The PDK used here is IHP SG13G2 with a modified .lib file: the timing, capacitance and power values were changed, while the .lef, .gds and wire RC files are unchanged. All results below are for the modified .lib, and differ from what the original PDK gives.

$ cat config.mk
export PLATFORM = ihp-sg13g2
export DESIGN_NAME = calc_cmd_driver
export DESIGN_NICKNAME = d
export VERILOG_FILES = /design/src/rtl/calc_pkg.sv /design/src/rtl/calc_cmd_fifo.sv /design/src/rtl/calc_cmd_driver.sv
export SDC_FILE = /design/constraint.sdc
export NUM_CORES = 1
export LEC_CHECK = 0
export BUFFER_PORTS_ARGS = -buffer_cell sg13g2_buf_1
export CAP_MARGIN = 20
export CORE_ASPECT_RATIO = 0.7
export CORE_MARGIN = 30
export CORE_UTILIZATION = 45
export DETAILED_ROUTE_END_ITERATION = 6
export LIB_FILES = /design/modified/sg13g2_stdcell_typ_1p20V_25C.lib
export PLACE_DENSITY = 0.7
export SYNTH_ARGS = -nofsm -noshare
export SYNTH_HDL_FRONTEND = slang
export SYNTH_HIERARCHICAL = 1
export SYNTH_SLANG_ARGS = --single-unit
$ cat constraint.sdc
create_clock -name clk -period 1.1 [get_ports clk]
set_input_delay 0.165 -clock clk [delete_from_list [all_inputs] [get_ports clk]]
set_output_delay 0.165 -clock clk [all_outputs]
set_load 0.02 [all_outputs]
$ cat src/rtl/calc_pkg.sv
// Shared types for the calculator command driver: operation codes, driver FSM
// states and the default datapath width.
package calc_pkg;

  localparam int CALC_WIDTH = 8;
  localparam int CALC_OP_W  = 2;

  typedef enum logic [1:0] {
    ADD      = 2'b00,
    SUBTRACT = 2'b01,
    OR       = 2'b10,
    EQUALS   = 2'b11
  } calc_op_t;

  typedef enum logic [2:0] {
    IDLE   = 3'd0,
    SETUP  = 3'd1,
    ISSUE  = 3'd2,
    WAIT   = 3'd3,
    RESULT = 3'd4
  } calc_drv_state_t;

endpackage

$ cat src/rtl/calc_cmd_fifo.sv
// Command FIFO for the calculator driver: DEPTH entries (power of two),
// synchronous active-high reset, push and pop allowed in the same cycle.
module calc_cmd_fifo #(
  parameter int WIDTH = 10,
  parameter int DEPTH = 4
) (
  input  logic             clk,
  input  logic             reset,
  input  logic             push,
  input  logic [WIDTH-1:0] push_data,
  input  logic             pop,
  output logic [WIDTH-1:0] pop_data,
  output logic             full,
  output logic             empty
);

  localparam int AW = $clog2(DEPTH);

  logic [WIDTH-1:0] mem [DEPTH];
  logic [AW-1:0]    wr_ptr;
  logic [AW-1:0]    rd_ptr;
  logic [AW:0]      count;
  logic             push_ok;
  logic             pop_ok;

  assign full    = (count == (AW+1)'(DEPTH));
  assign empty   = (count == '0);
  assign push_ok = push && !full;
  assign pop_ok  = pop && !empty;
  assign pop_data = mem[rd_ptr];

  // Pointers are exactly AW bits wide, so the increment wraps modulo DEPTH.
  always_ff @(posedge clk) begin
    if (reset) begin
      wr_ptr <= '0;
      rd_ptr <= '0;
      count  <= '0;
    end else begin
      if (push_ok) wr_ptr <= wr_ptr + AW'(1);
      if (pop_ok)  rd_ptr <= rd_ptr + AW'(1);
      case ({push_ok, pop_ok})
        2'b10:   count <= count + (AW+1)'(1);
        2'b01:   count <= count - (AW+1)'(1);
        default: count <= count;
      endcase
    end
  end

  always_ff @(posedge clk) begin
    if (push_ok) mem[wr_ptr] <= push_data;
  end

endmodule

$ cat src/rtl/calc_cmd_driver.sv
// Initiator for the calculator core: buffers (op, operand) commands, drives
// NumIn/OpIn/Enter with one setup cycle, captures NumOut and returns results
// in order. CALC_CMD_FIFO_EN selects a DEPTH-entry FIFO instead of a
// single holding register.
module calc_cmd_driver
  import calc_pkg::*;
#(
  parameter int WIDTH = CALC_WIDTH,
  parameter int DEPTH = 4
) (
  input  logic             clk,
  input  logic             reset,
  input  logic             cmd_valid,
  output logic             cmd_ready,
  input  logic [1:0]       cmd_op,
  input  logic [WIDTH-1:0] cmd_num,
  output logic [WIDTH-1:0] NumIn,
  output logic [1:0]       OpIn,
  output logic             Enter,
  input  logic [WIDTH-1:0] NumOut,
  output logic             res_valid,
  input  logic             res_ready,
  output logic [WIDTH-1:0] res_data,
  output logic [1:0]       res_op,
  output logic             busy
);

  // Handshakes: a transfer happens on a rising edge where valid and ready are
  // both high; valid never waits on ready and is held until the transfer.

  localparam int EW = WIDTH + CALC_OP_W;

  if (DEPTH < 2 || (DEPTH & (DEPTH - 1)) != 0) begin : g_bad_depth
    $error("calc_cmd_driver: DEPTH must be a power of two and at least 2");
  end

  calc_drv_state_t  state;
  calc_drv_state_t  next_state;
  logic             push;
  logic             pop;
  logic             head_valid;
  logic [EW-1:0]    head_data;

  assign push = cmd_valid && cmd_ready;

`ifdef CALC_CMD_FIFO_EN
  logic fifo_full;
  logic fifo_empty;

  calc_cmd_fifo #(.WIDTH(EW), .DEPTH(DEPTH)) u_fifo (
    .clk       (clk),
    .reset     (reset),
    .push      (push),
    .push_data ({cmd_op, cmd_num}),
    .pop       (pop),
    .pop_data  (head_data),
    .full      (fifo_full),
    .empty     (fifo_empty)
  );

  assign cmd_ready  = !fifo_full;
  assign head_valid = !fifo_empty;
`else
  logic          hold_valid;
  logic [EW-1:0] hold_data;

  // A push only lands in IDLE with the register empty, so push and pop never coincide.
  always_ff @(posedge clk) begin
    if (reset) begin
      hold_valid <= 1'b0;
      hold_data  <= '0;
    end else if (push) begin
      hold_valid <= 1'b1;
      hold_data  <= {cmd_op, cmd_num};
    end else if (pop) begin
      hold_valid <= 1'b0;
    end
  end

  assign cmd_ready  = (state == IDLE) && !hold_valid;
  assign head_valid = hold_valid;
  assign head_data  = hold_data;
`endif

  // State register; Enter and res_valid are registered decodes of next_state.
  always_ff @(posedge clk) begin
    if (reset) begin
      state     <= IDLE;
      Enter     <= 1'b0;
      res_valid <= 1'b0;
    end else begin
      state     <= next_state;
      Enter     <= (next_state == ISSUE);
      res_valid <= (next_state == RESULT);
    end
  end

  always_comb begin
    next_state = state;
    case (state)
      IDLE:    if (head_valid) next_state = SETUP;
      SETUP:   next_state = ISSUE;
      ISSUE:   next_state = WAIT;
      WAIT:    next_state = RESULT;
      RESULT:  if (res_ready) next_state = head_valid ? SETUP : IDLE;
      default: next_state = IDLE;
    endcase
  end

  always_comb begin
    pop = 1'b0;
    if (head_valid && ((state == IDLE) || (state == RESULT && res_ready))) pop = 1'b1;
  end

  // Operands load on pop and then hold, including through IDLE.
  always_ff @(posedge clk) begin
    if (reset) begin
      NumIn    <= '0;
      OpIn     <= '0;
      res_data <= '0;
      res_op   <= '0;
    end else begin
      if (pop) {OpIn, NumIn} <= head_data;
      if (state == WAIT) begin
        res_data <= NumOut;
        res_op   <= OpIn;
      end
    end
  end

  assign busy = (state != IDLE) || head_valid;

endmodule

$ cat ihp-sg13g2_excerpts/config.mk
# From ihp-sg13g2/config.mk (excerpt)
# The design's config.mk overrides what is set with ?=.
export DONT_USE_CELLS += \
sg13g2_lgcp_1 \
sg13g2_sighold \
sg13g2_slgcp_1 \
sg13g2_dfrbp_2
export CORE_MARGIN ?= 17.5
export PLACE_DENSITY ?= 0.65
export MIN_ROUTING_LAYER    ?= Metal2
export MAX_ROUTING_LAYER    ?= Metal5
$ cat ihp-sg13g2_excerpts/tech.lef
# From ihp-sg13g2/lef/sg13g2_tech.lef (excerpt)
LAYER Metal1
  TYPE ROUTING ;
  DIRECTION HORIZONTAL ;
  PITCH 0.42 ;
  WIDTH 0.16 ;
END Metal1
LAYER Metal2
  TYPE ROUTING ;
  DIRECTION VERTICAL ;
  PITCH 0.48 ;
  WIDTH 0.20 ;
END Metal2
LAYER Metal3
  TYPE ROUTING ;
  DIRECTION HORIZONTAL ;
  PITCH 0.42 ;
  WIDTH 0.20 ;
END Metal3
LAYER Metal4
  TYPE ROUTING ;
  DIRECTION VERTICAL ;
  PITCH 0.48 ;
  WIDTH 0.20 ;
END Metal4
LAYER Metal5
  TYPE ROUTING ;
  DIRECTION HORIZONTAL ;
  PITCH 0.42 ;
  WIDTH 0.20 ;
END Metal5
# From ihp-sg13g2/lef/sg13g2_stdcell.lef (excerpt)
SITE CoreSite
  CLASS CORE ;
  SIZE 0.48 BY 3.78 ;
END CoreSite
$ cat ihp-sg13g2_excerpts/setRC.tcl
# From ihp-sg13g2/setRC.tcl (excerpt)
# kohm/um and pF/um, for estimates until the routed wires are extracted.
set_layer_rc -layer Metal2 -resistance 2.53519E-03 -capacitance 1.69121E-04
set_layer_rc -layer Metal3 -resistance 1.54329E-03 -capacitance 1.82832E-04
set_layer_rc -layer Metal4 -resistance 6.31424E-04 -capacitance 1.66454E-04
set_layer_rc -layer Metal5 -resistance 6.84051E-04 -capacitance 8.57431E-05
set_wire_rc -signal -resistance 2.07259E-03 -capacitance 1.73072E-04
set_wire_rc -clock -resistance 2.48603E-03 -capacitance 1.44812E-04
$ cat ihp-sg13g2_excerpts/modified/cells.lib
/* Modified .lib (not the original IHP SG13G2 values) */
/* An excerpt, not the whole library; the values are the modified ones that the flow read. It holds,
   for a selection of cell families, the type with the most total area after synthesis of the first
   run. It also covers part of the worst setup path after layout of the first run. Some of that
   path's arcs have their delay table, with only the index points near the path's slews and loads.
   Where several tables fit an arc's edges, the slowest sets its delay; tables that set no delay on
   this path are left out. The other tables are samples, cut to their first index points. Other
   cells, attributes and tables are omitted. */
/* /design/modified/sg13g2_stdcell_typ_1p20V_25C.lib (modified) */
library (sg13g2_stdcell_typ_1p20V_25C) {
  delay_model : table_lookup;
  capacitive_load_unit (1,pf);
  leakage_power_unit : "1pW";
  time_unit : "1ns";
  voltage_unit : "1V";
  nom_voltage : 1.2;
  power_lut_template (POWER_7x7ds1) {
    variable_1 : input_transition_time;
    variable_2 : total_output_net_capacitance;
  }
  lu_table_template (TIMING_DELAY_7x7ds1) {
    variable_1 : input_net_transition;
    variable_2 : total_output_net_capacitance;
  }
  power_lut_template (passive_POWER_7x1ds1) {
    variable_1 : input_transition_time;
  }
  cell (sg13g2_a21oi_1) {
    area : 9.072;
    cell_leakage_power : 114.477;
    pin (Y) {
      direction : "output";
      function : "!((A1*A2)+B1)";
      max_capacitance : 0.3;
      timing () {
        related_pin : "A1";
        timing_sense : negative_unate;
        timing_type : combinational;
        cell_rise (TIMING_DELAY_7x7ds1) {
          index_1 ("0.0186, 0.0966, 0.174");
          index_2 ("0.001, 0.0234");
          values ( \
            "0.055354, 0.21087", \
            "0.0857244, 0.249171", \
            "0.102349, 0.281373" \
          );
        }
      }
    }
    pin (A1) {
      direction : "input";
      capacitance : 0.00262211;
      rise_capacitance : 0.00259775;
      fall_capacitance : 0.00264647;
    }
    pin (A2) {
      direction : "input";
      capacitance : 0.00265306;
      rise_capacitance : 0.00269336;
      fall_capacitance : 0.00261275;
    }
    pin (B1) {
      direction : "input";
      capacitance : 0.00250411;
      rise_capacitance : 0.00256546;
      fall_capacitance : 0.00244278;
    }
  }
  cell (sg13g2_and2_1) {
    area : 9.072;
    cell_leakage_power : 196.782;
    pin (X) {
      direction : "output";
      function : "(A*B)";
      max_capacitance : 0.3;
      timing () {
        related_pin : "A";
        timing_sense : positive_unate;
        timing_type : combinational;
        cell_rise (TIMING_DELAY_7x7ds1) {
          index_1 ("0.0186, 0.0966");
          index_2 ("0.001, 0.0234");
          values ( \
            "0.0543639, 0.110767", \
            "0.0807595, 0.137961" \
          );
        }
      }
    }
    pin (A) {
      direction : "input";
      capacitance : 0.00274596;
      rise_capacitance : 0.00274792;
      fall_capacitance : 0.002744;
    }
    pin (B) {
      direction : "input";
      capacitance : 0.00273901;
      rise_capacitance : 0.00279666;
      fall_capacitance : 0.00268136;
    }
  }
  cell (sg13g2_buf_1) {
    area : 7.2576;
    cell_leakage_power : 93.7694;
    pin (X) {
      direction : "output";
      function : "A";
      max_capacitance : 0.3;
      timing () {
        related_pin : "A";
        timing_sense : positive_unate;
        timing_type : combinational;
        cell_rise (TIMING_DELAY_7x7ds1) {
          index_1 ("0.0186, 0.0966, 0.174");
          index_2 ("0.001, 0.0234, 0.039");
          values ( \
            "0.0501979, 0.116468, 0.16048", \
            "0.083804, 0.15072, 0.194804", \
            "0.104826, 0.172487, 0.216486" \
          );
        }
      }
    }
    pin (A) {
      direction : "input";
      capacitance : 0.00219549;
      rise_capacitance : 0.00222395;
      fall_capacitance : 0.00216703;
    }
  }
  cell (sg13g2_dfrbpq_1) {
    area : 48.9888;
    cell_leakage_power : 490.095;
    pin (Q) {
      direction : "output";
      function : "IQ";
      max_capacitance : 0.3;
    }
    pin (CLK) {
      direction : "input";
      capacitance : 0.00310204;
      rise_capacitance : 0.00332567;
      fall_capacitance : 0.00284114;
      internal_power () {
        rise_power (passive_POWER_7x1ds1) {
          index_1 ("0.0186, 0.0966");
          values ( \
            "0.0115991, 0.0111935" \
          );
        }
      }
    }
    pin (D) {
      direction : "input";
      capacitance : 0.00158997;
      rise_capacitance : 0.00157867;
      fall_capacitance : 0.00160129;
    }
    pin (RESET_B) {
      direction : "input";
      capacitance : 0.00569706;
      rise_capacitance : 0.00570818;
      fall_capacitance : 0.00568779;
    }
    ff (IQ,IQN) {
      clear : "RESET_B'";
      clocked_on : "CLK";
      next_state : "D";
    }
  }
  cell (sg13g2_dfrbpq_2) {
    area : 50.8032;
    pin (Q) {
      direction : "output";
      function : "IQ";
      max_capacitance : 0.6;
      timing () {
        related_pin : "CLK";
        timing_sense : non_unate;
        timing_type : rising_edge;
        cell_rise (TIMING_DELAY_7x7ds1) {
          index_1 ("0.0186, 0.0966, 0.174");
          index_2 ("0.001, 0.0468");
          values ( \
            "0.207674, 0.296664", \
            "0.254235, 0.343213", \
            "0.286087, 0.375045" \
          );
        }
      }
    }
    pin (CLK) {
      direction : "input";
      capacitance : 0.00311255;
      rise_capacitance : 0.00333656;
      fall_capacitance : 0.0028512;
    }
    pin (D) {
      direction : "input";
      capacitance : 0.00159407;
      rise_capacitance : 0.00158293;
      fall_capacitance : 0.00160523;
    }
    pin (RESET_B) {
      direction : "input";
      capacitance : 0.00574641;
      rise_capacitance : 0.00575801;
      fall_capacitance : 0.00573674;
    }
    ff (IQ,IQN) {
      clear : "RESET_B'";
      clocked_on : "CLK";
      next_state : "D";
    }
  }
  cell (sg13g2_inv_1) {
    area : 5.4432;
    cell_leakage_power : 95.7649;
    pin (Y) {
      direction : "output";
      function : "!(A)";
      max_capacitance : 0.3;
      timing () {
        related_pin : "A";
        timing_sense : negative_unate;
        timing_type : combinational;
        cell_rise (TIMING_DELAY_7x7ds1) {
          index_1 ("0.0186, 0.0966");
          index_2 ("0.001, 0.0234");
          values ( \
            "0.0176856, 0.0730113", \
            "0.0342567, 0.109546" \
          );
        }
      }
    }
    pin (A) {
      direction : "input";
      capacitance : 0.0028101;
      rise_capacitance : 0.00286082;
      fall_capacitance : 0.0027594;
    }
  }
  cell (sg13g2_mux2_1) {
    area : 18.144;
    cell_leakage_power : 251.266;
    pin (X) {
      direction : "output";
      function : "(!S*A0)+(S*A1)";
      max_capacitance : 0.3;
      timing () {
        related_pin : "S";
        timing_sense : negative_unate;
        timing_type : combinational;
        when : "(A0 * !A1)";
        cell_fall (TIMING_DELAY_7x7ds1) {
          index_1 ("0.0966, 0.174, 0.3294");
          index_2 ("0.001, 0.0234");
          values ( \
            "0.201231, 0.278456", \
            "0.226121, 0.303209", \
            "0.261825, 0.339023" \
          );
        }
      }
      internal_power () {
        related_pin : "S";
        rise_power (POWER_7x7ds1) {
          index_1 ("0.0186, 0.0966");
          index_2 ("0.001, 0.0234, 0.039");
          values ( \
            "0.00780602, 0.00813334, 0.00815699", \
            "0.00772747, 0.00803819, 0.00808841" \
          );
        }
      }
    }
    pin (A0) {
      direction : "input";
      capacitance : 0.00233566;
      rise_capacitance : 0.00237133;
      fall_capacitance : 0.00229999;
    }
    pin (A1) {
      direction : "input";
      capacitance : 0.00242307;
      rise_capacitance : 0.0024586;
      fall_capacitance : 0.00238755;
    }
    pin (S) {
      direction : "input";
      capacitance : 0.00424226;
      rise_capacitance : 0.00428114;
      fall_capacitance : 0.00420339;
    }
  }
  cell (sg13g2_nand3b_1) {
    area : 12.7008;
    cell_leakage_power : 191.024;
    pin (Y) {
      direction : "output";
      function : "!(!A_N*B*C)";
      max_capacitance : 0.3;
      timing () {
        related_pin : "A_N";
        timing_sense : positive_unate;
        timing_type : combinational;
        cell_rise (TIMING_DELAY_7x7ds1) {
          index_1 ("0.0966, 0.174");
          index_2 ("0.001, 0.0234");
          values ( \
            "0.0591925, 0.102893", \
            "0.0734206, 0.117417" \
          );
        }
      }
    }
    pin (A_N) {
      direction : "input";
      capacitance : 0.00217811;
      rise_capacitance : 0.00220747;
      fall_capacitance : 0.00214874;
    }
    pin (B) {
      direction : "input";
      capacitance : 0.00291363;
      rise_capacitance : 0.00301721;
      fall_capacitance : 0.00281003;
    }
    pin (C) {
      direction : "input";
      capacitance : 0.00293004;
      rise_capacitance : 0.00304893;
      fall_capacitance : 0.00281116;
    }
  }
  cell (sg13g2_nor2b_1) {
    area : 9.072;
    cell_leakage_power : 191.479;
    pin (Y) {
      direction : "output";
      function : "!(A+!B_N)";
      max_capacitance : 0.3;
      timing () {
        related_pin : "B_N";
        timing_sense : positive_unate;
        timing_type : combinational;
        cell_rise (TIMING_DELAY_7x7ds1) {
          index_1 ("0.0186, 0.0966");
          index_2 ("0.001, 0.0234, 0.039");
          values ( \
            "0.0740473, 0.209295, 0.301784", \
            "0.108592, 0.244095, 0.336868" \
          );
        }
      }
      internal_power () {
        related_pin : "B_N";
        rise_power (POWER_7x7ds1) {
          index_1 ("0.0186, 0.0966");
          index_2 ("0.001, 0.0234, 0.039");
          values ( \
            "0.00449682, 0.0046692, 0.00465689", \
            "0.00439413, 0.00461478, 0.00471133" \
          );
        }
      }
    }
    pin (A) {
      direction : "input";
      capacitance : 0.00257266;
      rise_capacitance : 0.00263769;
      fall_capacitance : 0.00250763;
    }
    pin (B_N) {
      direction : "input";
      capacitance : 0.00199402;
      rise_capacitance : 0.00202059;
      fall_capacitance : 0.00196745;
    }
  }
  cell (sg13g2_o21ai_1) {
    area : 9.072;
    cell_leakage_power : 145.636;
    pin (Y) {
      direction : "output";
      function : "!((A1+A2)*B1)";
      max_capacitance : 0.3;
      timing () {
        related_pin : "A1";
        timing_sense : negative_unate;
        timing_type : combinational;
        cell_rise (TIMING_DELAY_7x7ds1) {
          index_1 ("0.0186, 0.0966");
          index_2 ("0.001, 0.0234, 0.039");
          values ( \
            "0.0494627, 0.165484, 0.244928", \
            "0.0705577, 0.189464, 0.269117" \
          );
        }
      }
    }
    pin (A1) {
      direction : "input";
      capacitance : 0.00360756;
      rise_capacitance : 0.00370667;
      fall_capacitance : 0.00350844;
    }
    pin (A2) {
      direction : "input";
      capacitance : 0.00357444;
      rise_capacitance : 0.00377447;
      fall_capacitance : 0.00337442;
    }
    pin (B1) {
      direction : "input";
      capacitance : 0.0034343;
      rise_capacitance : 0.00353059;
      fall_capacitance : 0.00333801;
    }
  }
  cell (sg13g2_or2_2) {
    area : 10.8864;
    cell_leakage_power : 258.903;
    pin (X) {
      direction : "output";
      function : "(A+B)";
      max_capacitance : 0.6;
      timing () {
        related_pin : "A";
        timing_sense : positive_unate;
        timing_type : combinational;
        cell_rise (TIMING_DELAY_7x7ds1) {
          index_1 ("0.0186, 0.0966");
          index_2 ("0.001, 0.0468");
          values ( \
            "0.04727, 0.0981128", \
            "0.0767666, 0.128155" \
          );
        }
      }
    }
    pin (A) {
      direction : "input";
      capacitance : 0.0027017;
      rise_capacitance : 0.00268881;
      fall_capacitance : 0.0027146;
    }
    pin (B) {
      direction : "input";
      capacitance : 0.00251199;
      rise_capacitance : 0.00256963;
      fall_capacitance : 0.00245434;
    }
  }
  cell (sg13g2_tiehi) {
    area : 7.2576;
    cell_leakage_power : 60.9694;
    pin (L_HI) {
      direction : "output";
      function : "1";
    }
  }
  cell (sg13g2_xnor2_1) {
    area : 14.5152;
    cell_leakage_power : 299.941;
    pin (Y) {
      direction : "output";
      function : "!(A^B)";
      max_capacitance : 0.3;
      timing () {
        related_pin : "A";
        timing_sense : non_unate;
        timing_type : combinational;
        cell_rise (TIMING_DELAY_7x7ds1) {
          index_1 ("0.0186, 0.0966");
          index_2 ("0.001, 0.0234, 0.039");
          values ( \
            "0.0625555, 0.214377, 0.317799", \
            "0.0942285, 0.25137, 0.355211" \
          );
        }
      }
    }
    pin (A) {
      direction : "input";
      capacitance : 0.00466609;
      rise_capacitance : 0.00469363;
      fall_capacitance : 0.00463854;
    }
    pin (B) {
      direction : "input";
      capacitance : 0.0042233;
      rise_capacitance : 0.00424098;
      fall_capacitance : 0.00420562;
    }
  }
}
Results with the modified .lib:
Yosys cells after proc, flatten, opt, wreduce, memory -nomap -nowiden
Cells that the tools add are included.

Equal/unequal tests: 6. Reductions and logical operators: 10. Mux-type cells: 7.

Operators with widths (count): one-hot mux 3 bit (5 select lines) (1); == test 3 x 2 -> 1 bit, second input constant (3); == test 3 bit, second input constant (2); two-way mux 3 bit (2); logical AND 1 bit (4); two-way mux 1 bit (4); == test 3 x 1 -> 1 bit, second input constant (1); logical NOT 3 bit (1); nonzero test 3 bit (1); logical OR 1 bit (2); nonzero test 2 bit (1); logical NOT 1 bit (1).

Output and inout bits: 24. Input port bits: 22. Register bits: 36.

Logic depth before layout (Yosys ltp)
Gate-level depths: netlist of the first run.

Depth after elaboration: 7. Depth in mapped cells: 4. Gate-level depth less buffers: 3.

Least setup slack after synthesis of the first run
No wires, ideal clock.

Path type: reg2reg. Start: register res_valid (netlist name). End: register hold_data[0] (netlist: head_data[0]). Buffers on the path: 1. Stages on the path, launching flop included: 5. Required time: 0.946 ns. Period minus slack after synthesis: 1.117 ns. Arrival: 0.963 ns. Slack: -0.017 ns. Path through: dfrbpq_1 nor4_2 and2_1 buf_8 mux2_1.

RTL lines: end signal, assigned (line calc_cmd_driver.sv:74) `hold_data <= {cmd_op, cmd_num};`; end, declared (line calc_cmd_driver.sv:65) `logic [EW-1:0] hold_data;`.

Use of the excerpt's cells after synthesis of the first run
Cells by type: dfrbpq_1 (count 35, total area 1714.6 µm²); mux2_1 (count 30, total area 544.3 µm²); nor2b_1 (count 41, total area 372.0 µm²); nand3b_1 (count 3, total area 38.1 µm²); buf_1 (count 4, total area 29.0 µm²); a21oi_1 (count 3, total area 27.2 µm²); xnor2_1 (count 1, total area 14.5 µm²); inv_1 (count 2, total area 10.9 µm²); or2_2 (count 1, total area 10.9 µm²); and2_1 (count 1, total area 9.1 µm²); o21ai_1 (count 1, total area 9.1 µm²); tiehi (count 1, total area 7.3 µm²); types not in the excerpt (7) (count 10, total area 114.3 µm²); total (count 133, total area 2901.2 µm²).

Slew, load and delay along the final worst setup path of the first run
Loads are pin plus wire capacitance. Wire resistance can move a delay away from a plain table lookup.

Path type: reg2reg. Clock arrival at the launching flip-flop: 0.2219 ns.

Arcs: dfrbpq_2 (arc CLK to Q, transitions rise to rise, wire delay to the input 0.0000 ns, input transition 0.0400 ns, output load 0.0306 pF, cell delay 0.2778 ns, arrival at the output 0.4997 ns); nor2b_1 (arc B_N to Y, transitions rise to rise, wire delay to the input 0.0001 ns, input transition 0.0904 ns, output load 0.0164 pF, cell delay 0.1990 ns, arrival at the output 0.6988 ns); nand3b_1 (arc A_N to Y, transitions rise to rise, wire delay to the input 0.0002 ns, input transition 0.1536 ns, output load 0.0074 pF, cell delay 0.0822 ns, arrival at the output 0.7812 ns); buf_1 (arc A to X, transitions rise to rise, wire delay to the input 0.0001 ns, input transition 0.0365 ns, output load 0.0308 pF, cell delay 0.1449 ns, arrival at the output 0.9262 ns); mux2_1 (arc S to X, transitions rise to fall, wire delay to the input 0.0005 ns, input transition 0.1325 ns, output load 0.0033 pF, cell delay 0.2208 ns, arrival at the output 1.1474 ns).

Arrival: 1.1475 ns. Required time: 1.1829 ns. Slack: 0.0354 ns.

Results with the modified .lib:
==> reports/metrics.cfg, run 1 <==
[outcome]
status=completed

[floorplanning]
initial_core_util=0.473
nWellTaps=0
die_w_um=156
die_h_um=127
dieArea_um2=19800
rows=17
coreArea_um2=6140
boundaryPins=46

[timing]
grt_setup_unrepaired=yes
drv_fanout=0
finalHoldViolCount=0
period_needed_ps=1060
max_freq_ghz=0.939
final.setup_skew_ps=5.03
finalWorstSetupSlack_ps=35.4
maxSlewViolCount=0
setup-violations-final=0
min_period_over_period=0.968
worst_pin_slew_ps=154
slew-limit-headroom=0.939

[critical_path]
r2r_slack_ps=40
worstPathArrival_ps=1150
cp-end-kind=register
critPathLaunchType=register
endpoint=NumIn[7]$_SDFFE_PP0P_
cp_max_fo=7
r2r_cells=4
r2r_start=res_valid$_SDFF_PP0_
rr_endpoint=NumIn[7]$_SDFFE_PP0P_
crit_type=register to register
crit_path_start=res_valid$_SDFF_PP0_
worst_ep_required_time_ps=1180

[pwr]
leakagePower_nw=171
ir_worst_vdd_uv=4690
power.density_nw_per_um2=869

[grt]
grt_pass1_wl_um=8340
grt_max_degree=9
grt_pass1_vias=1266
grt_overflow=0
grt_usage=0.0402
antenna_found_initial=0

[cts]
clock-root-buffer=buf_4
cts_buffers=9
path_clk_slew_ps=40
clk_latency_ps=230
hold_buffers=0
htreeDepth=3
cts_tree=built
clock_sinks=35
ctsLongestPathBuffers=2

[place]
port_buffers=45
dpl.cell_count=218
pre_cts_slack_ps=53.6
dp_hpwl_um=4450
gp_congestion=0.497

[layout]
n_antenna_cell=0
fin_cells=238
final_nets=255
drive_above_1_share=0.118
synthToLayoutAreaGrowth_pct=31.0
final_util=0.619
final_cell_mix=buf_1 (58), nor2b_1 (41), tiehi (35), dfrbpq_1 (31), mux2_1 (30)
layout_commonest_cell=buf_1

[route]
route.metal4.wl_um=29
viasPerCell=4.66
wire_per_inst_um=22.6
vias=1110
drt_iter0_drc=54
ant_nets=0
route.metal3.wl_um=2150
drt-total-wl_um=5390
first_pass_iters=4
metal2_length_um=3200
drc_errors=0

[run]
drv_cap=0

[yosys]
yosysSeqAreaShare=0.591
yosysUniqueCellTypes=19
ys_ff_latch=35
avgSynthCellArea_um2=21.8
synth_area_um2=2900
yosysWarningCount=3
syn-instance-count=133

[hold_path]
hold_class=input port to register

-- metrics by stage --
stage	hold slack (ps)	cell area, um^2	power, mW	TNS [ps]
global route	129	3800	3.43	-36.4
finish	120	3800	3.30	0
CTS	110	3750	3.29	0
global placement	344	3520	2.39	0
floorplan	280	3150	2.29	-159
detailed placement	357	3520	2.41	0
-- synthesized netlist by cell type (all sizes together) --
master	count	area share
a21oi	3	0.0094
and2	1	0.0031
mux2	30	0.19
dfrbpq	35	0.59
or2	1	0.0038
xnor2	1	0.0050
buf	8	0.028
nand3b	3	0.013
nand2	2	0.0050
nor4	2	0.011
tiehi	1	0.0025
nor2b	41	0.13
nor2	1	0.0025
inv	2	0.0038
o21ai	1	0.0031
nor3	1	0.0031
-- layout make-up --
cell class / instances / area, um^2
timing repair buffer: 63 / 504
clock buffer: 16 / 218
fill: 331 / 2340
tie: 35 / 254
inverter: 2 / 12.7
sequential: 35 / 1720
multi-input combinational: 87 / 1090
-- report_power, final --
group | internal [mW] | switching, mW
logic | 0.272 | 0.198
registers | 1.95 | 0.0264
clock network | 0.535 | 0.325
total | 2.75 | 0.549
-- flip-flops by register name (all words and copies together), names as in the netlist --
register and cells:
Enter 1, res_data 8, OpIn 2, res_valid 1, NumIn 8, state 2, head_valid 1, res_op 2
head_data 10
-- cells by family after synthesis --
group / count (synthesis) / synth area share
and+or+nand+nor: 52 / 0.170
DFF: 35 / 0.591
muxes: 30 / 0.188
buffers and inverters: 10 / 0.0313
AOI/OAI and AO/OA: 4 / 0.0125
xor gates and xnor gates: 1 / 0.00500
other: 1 / 0.00250
-- critical path: stages, from the launching register on --
cell and delay (ps):
dfrbpq_2 280, nor2b_1 200, nand3b_1 80, buf_1 140
mux2_1 220
-- per-layer routing --
layer	GRT usage	share of wire	up-vias
Metal2	0.106	0.59	464
Metal3	0.0604	0.40	7
Metal4	0	0.0054	0
Metal5	0	0	-
Metal1	-	-	639
-- how the worst min path moves through the flow --
| stage | startpoint | end | slack (ps) | cells after the start |
|---|---|---|---|---|
| 6_report | cmd_valid | head_valid$_SDFFE_PP0P_ | 120 | 3 |
| 5_1_grt | cmd_valid | head_valid$_SDFFE_PP0P_ | 130 | 3 |
| 4_1_cts | cmd_valid | head_valid$_SDFFE_PP0P_ | 110 | 3 |
| 3_5_place_dp | cmd_valid | head_valid$_SDFFE_PP0P_ | 360 | 3 |
| 3_3_place_gp | res_valid$_SDFF_PP0_ | state[1]$_SDFF_PP0_ | 340 | 1 |
| 2_1_floorplan | cmd_valid | head_valid$_SDFFE_PP0P_ | 280 | 2 |
-- what timing repair did --
action,in CTS,in global routing
pin swaps,1,1
endpoints found under the setup margin,2,7
gates resized for setup,3,6
setup buffers,1,3
cloned,0,0
No activity file was read; power rests on OpenSTA's default activity.
==> run 2, diff against run 1 <==
--- a/config.mk
+++ b/config.mk
@@ -13,7 +13,7 @@
 export DETAILED_ROUTE_END_ITERATION = 6
 export LIB_FILES = /design/modified/sg13g2_stdcell_typ_1p20V_25C.lib
 export PLACE_DENSITY = 0.7
+export SETUP_SLACK_MARGIN = 0.15
 export SYNTH_ARGS = -nofsm -noshare
 export SYNTH_HDL_FRONTEND = slang
-export SYNTH_HIERARCHICAL = 1
 export SYNTH_SLANG_ARGS = --single-unit
Results with the modified .lib:
==> reports/metrics.cfg, run 2 <==
[timing]
maxSlewViolCount=0  ; unchanged
max_freq_ghz=0.943  ; +0.34%
final.setup_skew_ps=3.97  ; -1.05 ps
finalWorstSetupSlack_ps=39.0  ; +3.60 ps
final.setup.tns_ps=0  ; unchanged
setup-violations-final=0  ; unchanged
grt_setup_unrepaired=yes
worst_pin_slew_ps=207  ; +53.4 ps
finalHoldViolCount=0  ; unchanged
slew-limit-headroom=0.917  ; -0.0213
hold_ws_ps=119  ; -1.84 ps
drv_fanout=0  ; unchanged
min_period_over_period=0.965  ; -0.00327
period_needed_ps=1060  ; -3.60 ps

[layout]
drive_above_1_share=0.187  ; +0.0693
final_util=0.646  ; +0.0266
layout_commonest_cell=buf_1
final_cell_mix=buf_1 (59), tiehi (35), nor2b_1 (33), dfrbpq_1 (31), mux2_1 (30)
fillCellCount=310  ; -6.3%
synthToLayoutAreaGrowth_pct=36.6
postLayoutCellArea_um2=3960  ; +4.3%
fin_cells=246  ; +3.4%
n_antenna_cell=0  ; unchanged
largest_reg_flops=10  ; unchanged
final_nets=263  ; +3.1%

[critical_path]
cp_max_fo=5  ; -2
crit_type=register to register
worstPathArrival_ps=1140  ; about the same
critPathLaunchType=register
r2r_slack_ps=40  ; about the same
cp-end-kind=register
worst_ep_required_time_ps=1180  ; about the same

[place]
dp_hpwl_um=4450  ; unchanged
dpl.cell_count=218  ; unchanged
placed_cell_area_um2=3520  ; unchanged
gp_congestion=0.497  ; unchanged
pre_cts_slack_ps=53.6  ; unchanged
port_buffers=45  ; unchanged

[route]
drt_iter0_drc=68  ; +26%
first_pass_iters=4  ; unchanged
viasPerCell=4.66  ; about the same
vias=1147  ; +3.3%
wire_per_inst_um=22.7  ; +0.23%
drt-total-wl_um=5580  ; +3.6%
drc_errors=0  ; unchanged
ant_nets=0  ; unchanged

[floorplanning]
rows=17  ; unchanged
boundaryPins=46  ; unchanged
die_w_um=156  ; unchanged
initial_core_util=0.473  ; unchanged
coreArea_um2=6140  ; unchanged
die_h_um=127  ; unchanged
nWellTaps=0  ; unchanged
dieArea_um2=19800  ; unchanged

[cts]
cts_buffers=9  ; unchanged
clock-root-buffer=buf_4
cts_tree=built
path_clk_slew_ps=40  ; about the same
htreeDepth=3  ; unchanged
ctsLongestPathBuffers=2  ; unchanged
clock_sinks=35  ; unchanged
clk_latency_ps=230  ; about the same

[yosys]
syn-instance-count=133  ; unchanged
synth_area_um2=2900  ; unchanged
yosysWarningCount=1  ; -2
netlist_top_cells_area=dfrbpq_1 (59%), mux2_1 (19%), nor2b_1 (13%)
yosysMostFrequentCell=nor2b_1
yosysUniqueCellTypes=19  ; unchanged
ys_ff_latch=35  ; unchanged
yosys.area.top_type=dfrbpq_1
netlist_top_cells_count=nor2b_1 (41), dfrbpq_1 (35), mux2_1 (30)
yosysTopAreaCellShare=0.591  ; unchanged
avgSynthCellArea_um2=21.8  ; unchanged
synth_flop_cell=dfrbpq_1
yosysSeqAreaShare=0.591  ; unchanged

[pwr]
intPower_mw=2.82  ; +2.6%
finalPower_mw=3.40  ; +3.0%
power_frac_comb=0.167  ; +0.025
pwr-share-seq=0.579  ; -0.018
p_sw_mw=0.579  ; +5.3%
ir_worst_vdd_uv=8830  ; +88%
p_sw_frac=0.170  ; +0.00368
power.density_nw_per_um2=859  ; -1.2%
leakagePower_nw=165  ; -3.0%
clockPowerShare=0.254  ; -0.007

[grt]
grt_max_degree=9  ; unchanged
grt_pass1_wl_um=8660  ; +3.8%
grt_overflow=0  ; unchanged
grt_usage=0.0415  ; +0.00136
grt_pass1_vias=1306  ; +3.2%
antenna_found_initial=0  ; unchanged

[run]
drv_cap=0  ; unchanged

[hold_path]
hold_class=input port to register

[outcome]
status=completed

## run 2: cell counts after synthesis
Identical to the previous run, type by type.
## run 2: cell families after synthesis
family                    synth area share
AOI/OAI and AO/OA                   0.0125
xor gates and xnor gates           0.00500
buffers and inverters               0.0313
DFF                                  0.591
muxes                                0.188
other                              0.00250
and+or+nand+nor                      0.170
## run 2: final timing paths
check                            start                         to  depth (start not counted)
max                state[1]$_SDFF_PP0_      NumIn[7]$_SDFFE_PP0P_                          7
min                          cmd_valid    head_valid$_SDFFE_PP0P_                          3
max reg2reg        state[1]$_SDFF_PP0_      NumIn[7]$_SDFFE_PP0P_                          7
min reg2reg  head_data[1]$_SDFFE_PP0P_  head_data[1]$_SDFFE_PP0P_                          2
## run 2: final cells by class
| type | instances | area, um^2 | share of cell area |
|---|---|---|---|
| timing repair buffer | 71 | 628 | 0.158 |
| clock buffer | 16 | 218 | 0.0549 |
| inverter | 2 | 12.7 | 0.00321 |
| tie | 35 | 254 | 0.0641 |
| sequential | 35 | 1720 | 0.435 |
| multi-input combinational | 87 | 1130 | 0.285 |
## run 2: power groups by stage
stage          clock network, mW  logic, mW  registers, mW
4_1_cts                    0.886      0.526           1.97
3_3_place_gp                   0      0.403           1.99
5_1_grt                    0.939      0.613           1.97
2_1_floorplan                  0      0.284           2.00
3_5_place_dp                   0      0.411           1.99
6_report                   0.864      0.567           1.97
## run 2: metal layers
metal	part of all wire	GRT usage	wire, um
Metal5	0	0	0
Metal4	0.0068	0	38
Metal3	0.40	0.0616	2220
Metal2	0.59	0.110	3320
## run 2: critical path, stage by stage (launching register included)
cell,delay [ps]
dfrbpq_2,250
buf_1,90
buf_8,80
nor2_2,70
nand3b_1,100
buf_2,110
buf_8,80
mux2_1,150
## run 2: what timing repair did
action	in CTS	in global routing
setup buffers	11	1
endpoints found under the hold margin	0	0
hold buffers	0	0
resized for setup	17	15
endpoints found under the setup margin	31	34
pin swaps	3	1
==> run 3, diff against run 2 <==
--- a/config.mk
+++ b/config.mk
@@ -9,10 +9,11 @@
 export CAP_MARGIN = 20
 export CORE_ASPECT_RATIO = 0.7
 export CORE_MARGIN = 30
-export CORE_UTILIZATION = 45
+export CORE_UTILIZATION = 43
 export DETAILED_ROUTE_END_ITERATION = 6
+export GPL_TIMING_DRIVEN = 0
 export LIB_FILES = /design/modified/sg13g2_stdcell_typ_1p20V_25C.lib
-export PLACE_DENSITY = 0.7
+export PLACE_DENSITY = 0.67
 export SETUP_SLACK_MARGIN = 0.15
 export SYNTH_ARGS = -nofsm -noshare
 export SYNTH_HDL_FRONTEND = slang
Results with the modified .lib:
==> reports/metrics.cfg, run 3 (same netlist as run 2, synthesis figures left out) <==
[layout]
final_util=0.612  ; -0.0334
layout_commonest_cell=buf_1
fin_cells=252  ; +2.4%
drive_above_1_share=0.190  ; +0.00348
final_nets=271  ; +3.0%
n_antenna_cell=0  ; unchanged
final_cell_mix=buf_1 (63), tiehi (35), nor2b_1 (35), dfrbpq_1 (31), mux2_1 (30)
postLayoutCellArea_um2=4080  ; +2.9%
largest_reg_flops=10  ; unchanged
synthToLayoutAreaGrowth_pct=40.6

[grt]
antenna_found_initial=0  ; unchanged
grt_max_degree=9  ; unchanged
grt_overflow=0  ; unchanged
grt_usage=0.0427  ; +0.00116
grt_pass1_wl_um=8960  ; +3.4%
grt_pass1_vias=1299  ; -0.54%

[timing]
final.setup_skew_ps=4.13  ; +0.155 ps
setup-violations-final=0  ; unchanged
worst_pin_slew_ps=181  ; -26.1 ps
drv_fanout=0  ; unchanged
slew-limit-headroom=0.928  ; +0.0104
min_period_over_period=0.971  ; +0.00619
period_needed_ps=1070  ; +6.81 ps
maxSlewViolCount=0  ; unchanged
finalHoldViolCount=0  ; unchanged
max_freq_ghz=0.937  ; -0.64%
grt_setup_unrepaired=yes
final.setup.tns_ps=0  ; unchanged

[critical_path]
cp_max_fo=4  ; -1
critical_path.cell_chain=nor4_2 > buf_2 > buf_2
cp_slowest_cell=dfrbpq_2
cp-end-kind=primary output
crit_type=register to primary output
critical_path_buf_inv_count=2  ; -2
cpPeakStageDelay_ps=260  ; about the same
worst_ep_required_time_ps=940  ; -240 ps
crit_top_cell=buf_2
worstPathArrival_ps=900  ; -240 ps
critPathLaunchType=register
crit_family=flip-flops

[floorplanning]
rows=18  ; +1
initial_core_util=0.435  ; -0.0372
dieArea_um2=20400  ; +2.6%
nWellTaps=0  ; unchanged
die_w_um=158  ; +1.4%
die_h_um=129  ; +1.2%
boundaryPins=46  ; unchanged
coreArea_um2=6660  ; +8.5%

[cts]
clk_latency_ps=230  ; about the same
htreeDepth=3  ; unchanged
cts_buffers=9  ; unchanged
path_clk_slew_ps=40  ; about the same
clock_sinks=35  ; unchanged
ctsLongestPathBuffers=2  ; unchanged
cts_tree=built
clock-root-buffer=buf_4

[pwr]
leakagePower_nw=193  ; +16%
ir_worst_vdd_uv=5950  ; -33%
power.density_nw_per_um2=846  ; -1.5%

[route]
drt_iter0_drc=16  ; -76%
drc_errors=0  ; unchanged
wire_per_inst_um=24.0  ; +5.7%
ant_nets=0  ; unchanged
vias=1171  ; +2.1%
drt-total-wl_um=6040  ; +8.3%
viasPerCell=4.65  ; -0.34%
first_pass_iters=4  ; unchanged

[run]
drv_cap=0  ; unchanged

[place]
placed_cell_area_um2=3530  ; +0.21%
dp_hpwl_um=4590  ; +3.3%
port_buffers=44  ; -2.2%
gp_congestion=0.512  ; +3.0%
dpl.cell_count=219  ; +0.46%

[hold_path]
hold_class=input port to register

[outcome]
status=completed

[run 3: cell count changes in the layout (fill, tap and decap cells not counted)]
cell     before  now
buf_1        59   63
a21oi_2       1    3
a21oi_1       2    0
nor2b_1      33   35
buf_16        0    1
buf_2         8    7
nor2b_2       8    6
buf_8         6    8
[run 3: cell type report]
type | instances | area, um^2
multi-input combinational | 87 | 1130
fill | 350 | 2580
buffer | 8 | 79.8
tie | 35 | 254
timing repair buffer | 71 | 675
sequential | 35 | 1720
inverter | 2 | 12.7
clock buffer | 14 | 203
[run 3: repair_timing]
action	CTS	global route
endpoints found under the setup margin	30	33
hold buffers	0	0
cloned	0	0
gates resized for setup	22	14
setup buffers	16	3
pin swaps	2	2
[run 3: path summary, 6_finish.rpt]
path / depth (start not counted) / startpoint / slack, ps / to
setup / recovery: 3 / state[1]$_SDFF_PP0_ / 30 / cmd_ready
hold / removal: 3 / cmd_valid / 140 / head_valid$_SDFFE_PP0P_
setup reg to reg: 6 / state[1]$_SDFF_PP0_ / 40 / res_data[5]$_SDFFE_PP0P_
hold reg to reg: 2 / head_valid$_SDFFE_PP0P_ / 430 / head_valid$_SDFFE_PP0P_
[run 3: worst reg2reg max path, delay by kind of cell (launching register included)]
kind	cells	stage delay (ps)
buf+inv	3	290
flops	1	260
mux	1	160
simple gates	2	190
[run 3: stage by stage]
step,power [mW],hold WS (ps),worst slack [ps]
floorplan,2.29,280,-15.9
global placement,2.38,350,65.3
detailed placement,2.41,363,-243
CTS,3.45,128,25.7
global route,3.58,115,-32.8
finish,3.45,140,32.2
[run 3: metal layers]
metal | vias up | wire, um | GRT usage | part of all wire
Metal5 | - | 0 | 0 | 0
Metal4 | 0 | 8 | 0 | 0.0013
Metal3 | 4 | 2490 | 0.0671 | 0.41
Metal2 | 497 | 3550 | 0.109 | 0.59
Metal1 | 670 | - | - | -
[run 3: report_power, final]
part / internal [mW] / total (mW) / switching [mW]
registers: 1.95 / 1.97 / 0.0283
logic: 0.402 / 0.643 / 0.242
clock network: 0.513 / 0.832 / 0.319
